## config.mk

```make
export PLATFORM = ihp-sg13g2
export DESIGN_NAME = countdown_ctrl
export DESIGN_NICKNAME = d
export VERILOG_FILES = /design/src/rtl/countdown_pkg.sv /design/src/rtl/tick_prescaler.sv /design/src/rtl/countdown_ctrl.sv
export SDC_FILE = /design/constraint.sdc
export NUM_CORES = 1
export LEC_CHECK = 0
export BUFFER_PORTS_ARGS = -buffer_cell sg13g2_buf_2
export CORE_UTILIZATION = 55
export DETAILED_ROUTE_END_ITERATION = 8
export GPL_TIMING_DRIVEN = 0
export PLACE_DENSITY = 0.91
export SETUP_SLACK_MARGIN = 0.15
export SLEW_MARGIN = 20
export SYNTH_ARGS = -nofsm -noshare
export SYNTH_HDL_FRONTEND = slang
export SYNTH_SLANG_ARGS = --single-unit
```

## constraint.sdc

```tcl
create_clock -name clk -period 1.4 [get_ports clk]
set_input_delay 0.07 -clock clk [delete_from_list [all_inputs] [get_ports clk]]
set_output_delay 0.07 -clock clk [all_outputs]
set_load 0.01 [all_outputs]
```

## src/rtl/countdown_pkg.sv

```systemverilog
// countdown_pkg: state encodings, digit codes and expiry test shared by the countdown controller
package countdown_pkg;
    typedef enum logic [1:0] {IDLE = 2'd0, RUN = 2'd1, PAUSE = 2'd2, EXPIRED = 2'd3} state_t;
    localparam logic [3:0] CODE_F = 4'hA;
    localparam logic [3:0] CODE_U = 4'hB;
    localparam logic [3:0] CODE_C = 4'hC;
    // The datapath shows F-U once it has run out, so that code counts as expired too.
    function automatic logic is_expired(input logic [3:0] m, s2, s1, d, c, ms);
        return ({m, s2, s1, d, c, ms} == 24'h0) || (m == CODE_F && s2 == CODE_U);
    endfunction
endpackage

```

## src/rtl/tick_prescaler.sv

```systemverilog
// tick_prescaler: one-cycle tick every DIV clocks while run is high; holds its count otherwise
module tick_prescaler #(
    parameter int DIV = 50_000
) (
    input  logic clk,
    input  logic reset,
    input  logic run,
    input  logic clr,
    output logic tick
);
    localparam int W = $clog2(DIV);
    logic [W-1:0] count;
    assign tick = count == W'(DIV - 1);
    always_ff @(posedge clk) begin
        if (reset || clr) count <= '0;
        else if (run) count <= tick ? '0 : count + 1'b1;
    end
endmodule

```

## src/rtl/countdown_ctrl.sv

```systemverilog
// countdown_ctrl: run/pause/clear sequencer, step strobe, expiry detect and blink for the countdown datapath
module countdown_ctrl
    import countdown_pkg::*;
#(
    parameter int CLK_HZ      = 50_000_000,
    parameter int TICK_HZ     = 1000,
    parameter int BLINK_TICKS = 500
) (
    input  logic       clk,
    input  logic       reset,
    input  logic       btn_start,
    input  logic       btn_clear,
    input  logic [3:0] min_in,
    input  logic [3:0] seg2_in,
    input  logic [3:0] seg1_in,
    input  logic [3:0] deci_in,
    input  logic [3:0] centi_in,
    input  logic [3:0] milli_in,
    output logic       cd_enable,
    output logic       cd_reset,
    output logic       blank,
    output logic [1:0] state
);
    localparam int DIV = CLK_HZ / TICK_HZ;
    localparam int BW  = BLINK_TICKS > 1 ? $clog2(BLINK_TICKS) : 1;
    state_t        st;
    logic          start_q, clear_q, start_p, clear_p, expire, tick, blink_last;
    logic [BW-1:0] blink_cnt;
    assign state      = st;
    assign start_p    = btn_start & ~start_q;
    assign clear_p    = btn_clear & ~clear_q;
    assign expire     = is_expired(min_in, seg2_in, seg1_in, deci_in, centi_in, milli_in);
    assign blink_last = blink_cnt == BW'(BLINK_TICKS - 1);
    // Held at zero in IDLE so a fresh run always starts a full period; PAUSE keeps the partial count.
    tick_prescaler #(.DIV(DIV)) u_prescaler (
        .clk  (clk),
        .reset(reset),
        .run  (st == RUN || st == EXPIRED),
        .clr  (st == IDLE),
        .tick (tick)
    );
    always_ff @(posedge clk) begin
        if (reset) begin
            st        <= IDLE;
            start_q   <= 1'b0;
            clear_q   <= 1'b0;
            cd_enable <= 1'b0;
            cd_reset  <= 1'b1;
            blank     <= 1'b0;
            blink_cnt <= '0;
        end else begin
            start_q   <= btn_start;
            clear_q   <= btn_clear;
            cd_reset  <= clear_p;
            cd_enable <= tick && st == RUN && !expire;
            st <= clear_p                                      ? IDLE    :
                  (st == RUN && expire)                        ? EXPIRED :
                  (start_p && (st == IDLE || st == PAUSE))     ? RUN     :
                  (start_p && st == RUN)                       ? PAUSE   : st;
            // Blink state stays zeroed outside EXPIRED, so entry always starts unblanked.
            blank     <= st == EXPIRED && !clear_p && (blank ^ (tick && blink_last));
            blink_cnt <= (st != EXPIRED || clear_p) ? '0 :
                         tick ? (blink_last ? '0 : blink_cnt + 1'b1) : blink_cnt;
        end
    end
endmodule

```

==> results_dict.tcl <==
set metrics [dict create \
    report.final.slew_viol_count 0 \
    regArea_um2 1580 \
    via_count 1484 \
    cp.required_ps 1490 \
    slowest_delay_ps 220 \
    multiInputGateArea_um2 1380 \
    synth.distinct_cells 28 \
    n_fill_cell 226 \
    worstHoldStart "btn_start" \
    r2r_start "u_prescaler.count[12]" \
    portBuffers 32 \
    die_width_um 109 \
    grt_overflow 0 \
    antennaDiodeCount 0 \
    cp.arrival_ps 1300 \
    cp-end-kind "register" \
    use_metal3_pct 8.86 \
    cp_max_fo 5 \
    holdWs_ps 12.4 \
    synth_comb_area_leader "simple AND/OR/NAND/NOR gates" \
    wl_per_cell_um 21.3 \
    crit_path_start_kind "register" \
    drt-initial-drc-count 98 \
    crit_start "u_prescaler.count[12]" \
    final_nets 292 \
    numCtsBuffers 9 \
    p_leak_nw 108 \
    postLayoutCellArea_um2 3860 \
    worst-path-stages 7 \
    synth_compound_area_share_pct 5.59 \
    crit_top_cell "buf_2" \
    synth_seq_cells 32 \
    yosys_most_used_dff "dfrbpq_1" \
    clock_tree.htree_level_count 3 \
    clk_pin_slew_ps 40 \
    path_class "register to register" \
    syn_area_um2 2980 \
    viasPerCell 5.66 \
    drv_cap 0 \
    areaGrowthSynthToFinish_pct 29.5 \
    final_cells 262 \
    synthTopCellsByArea "dfrbpq_1 (53%), xor2_1 (7.8%), nor2_1 (5.8%)" \
    syn_area_per_cell_um2 17.2 \
    p_per_area_nw_per_um2 454 \
    track_usage_pct 6.48 \
    skew_ps 5.92 \
    dpl.cell_count 242 \
    setup_viol 0 \
    synth_commonest_cells "dfrbpq_1 (32), nor2_1 (24), xor2_1 (16)" \
    synth-xor-area-share_pct 9.73 \
    swShare_pct 13.9 \
    grt_pass1_vias 1395 \
    p_int_w 0.00151 \
    cts_num_sinks 32 \
    p_switching_w 0.000245 \
    start_util_pct 57.0 \
    routed_wl_mm 5.59 \
    antenna_found_initial 0 \
    yosysWarnings 1 \
    relSlewSlack_pct 91.6 \
    muxShareOfSynthArea_pct 0.608 \
    pin_count 33 \
    grt_setup_unrepaired "yes" \
    finalHoldViolCount 0 \
    path_cells "or4_1, nor4_2, buf_2, buf_2, nand3_1, xor2_1, nor2_1" \
    hp-class "primary input to register" \
    ys_seq_area_share_pct 52.5 \
    drc 0 \
    die_area_um2 11800 \
    synth_area_leader_cell "dfrbpq_1" \
    synth_top_cell_area_share_pct 52.5 \
    grt-busiest-layer "Metal2" \
    period_share_pct 86.2 \
    reg2reg_depth 7 \
    slowest_stage "or4_1" \
    dpl-instance-area_um2 3540 \
    min_path_cells 2 \
    clockBufferDepth 2 \
    ir_worst_vdd_mv 5.05 \
    fanout_violations 0 \
    first_pass_iters 4 \
    dpl.hpwl_mm 3.96 \
    grt_pass1_wl_mm 8.44 \
    grtUsagemetal4_pct 0 \
    power_frac_seq_pct 70.8 \
    syn_inst 174 \
    synth_simple_gate_area_share_pct 29.1 \
    grt_max_degree 9 \
    die_h_um 109 \
    clockPowerShare_pct 25.2 \
    drive_gt1_share_pct 22.9 \
    taps 0 \
    cts_tree "built" \
    yosysMostFrequentCell "dfrbpq_1" \
    clockRootBuffer "buf_4" \
    worst_pin_slew_ps 211 \
    antenna_left 0 \
    row_count 19 \
    comb_power_share_pct 4.0 \
    critPathBufInv 2 \
    grt_util_metal2_pct 18.4 \
    layout_min_cycle_time_ps 1210 \
    outcome "completed" \
    path_delay_family "simple AND/OR/NAND/NOR gates" \
    final_core_utilization_pct 73.8 \
    gp_congestion 0.551 \
    clk_latency_ps 220 \
    max_freq_ghz 0.828 \
    core_area_um2 5240 \
]
## cell usage in the layout (no fill, tap or decap)
cell type      count
buf_2             35
tiehi             32
dfrbpq_1          27
nor2_1            24
xor2_1            16
buf_1             13
nand2_1           11
nand3_1           11
o21ai_1           10
buf_4              9
nor2b_1            8
nand4_1            7
a21oi_1            6
inv_1              5
and4_1             5
dfrbpq_2           5
or3_1              4
buf_8              4
xnor2_1            4
nor4_1             4
nor4_2             3
nand2b_1           3
nor3_1             3
and3_1             2
nand2_2            2
and2_1             2
or4_1              1
or2_1              1
a21o_1             1
and4_2             1
mux2_1             1
a21oi_2            1
dlygate4sd3_1      1
## power by group through the flow
stage,registers (W),logic (W),clock network (W)
3_3_place_gp,0.00126,0.0000577,0
3_5_place_dp,0.00126,0.0000615,0
6_report,0.00124,0.0000703,0.000442
2_1_floorplan,0.00126,0.0000263,0
5_1_grt,0.00124,0.0000784,0.000486
4_1_cts,0.00124,0.0000637,0.000448
## final timing paths
kind              slack [ps]  endpoint
hold / removal            10   start_q
hold reg to reg          320  cd_reset
setup / recovery         190     blank
setup reg to reg         190     blank
## what timing repair did
| action | 4_1_cts | 5_1_grt |
|---|---|---|
| resized for setup | 4 | 17 |
| cloned | 0 | 0 |
| endpoints found under the hold margin | 2 | 0 |
| endpoints found under the setup margin | 21 | 19 |
| setup buffers | 5 | 5 |
| hold buffers | 1 | 0 |
| pin swaps | 3 | 9 |
## metrics by stage
stage | total power [W] | setup TNS [ps] | setup slack [ps]
6_report | 0.00176 | 0 | 193
5_1_grt | 0.00181 | 0 | 114
3_5_place_dp | 0.00132 | -65.4 | -35.8
4_1_cts | 0.00175 | 0 | 133
3_3_place_gp | 0.00131 | 0 | 21.6
2_1_floorplan | 0.00128 | 0 | 204
## cell families after synthesis
kind of cell	after synthesis
xor+xnor	20
simple gates	92
other cells	1
flops	32
mux	1
compound gates	18
buf+inv	10
## cell type report
| cell class | count | area share, % |
|---|---|---|
| Buffer | 5 | 1.41 |
| Inverter | 5 | 0.704 |
| Multi-Input combinational cell | 131 | 35.6 |
| Sequential cell | 32 | 40.8 |
| Tie cell | 32 | 6.01 |
| Clock buffer | 9 | 3.38 |
| Timing Repair Buffer | 48 | 12.1 |
## worst reg2reg max path, stage by stage, from the launching register on
cell      delay (ps)
dfrbpq_2         190
or4_1            220
nor4_2           140
buf_2            150
buf_2            100
nand3_1           90
xor2_1           120
nor2_1            70
## routing by layer
metal / share of wire [%] / routed length [um] / vias up
Metal1: - / - / 776
Metal2: 57 / 3180 / 642
Metal3: 37 / 2090 / 66
Metal4: 5.7 / 316 / 0
Metal5: 0 / 0 / -
## registers in the layout, indices dropped and copies added (netlist names)
name,count
clear_q,1
blink_cnt,9
cd_enable,1
state,2
u_prescaler.count,16
cd_reset,1
start_q,1
blank,1
(Power assumes the default switching activity.)
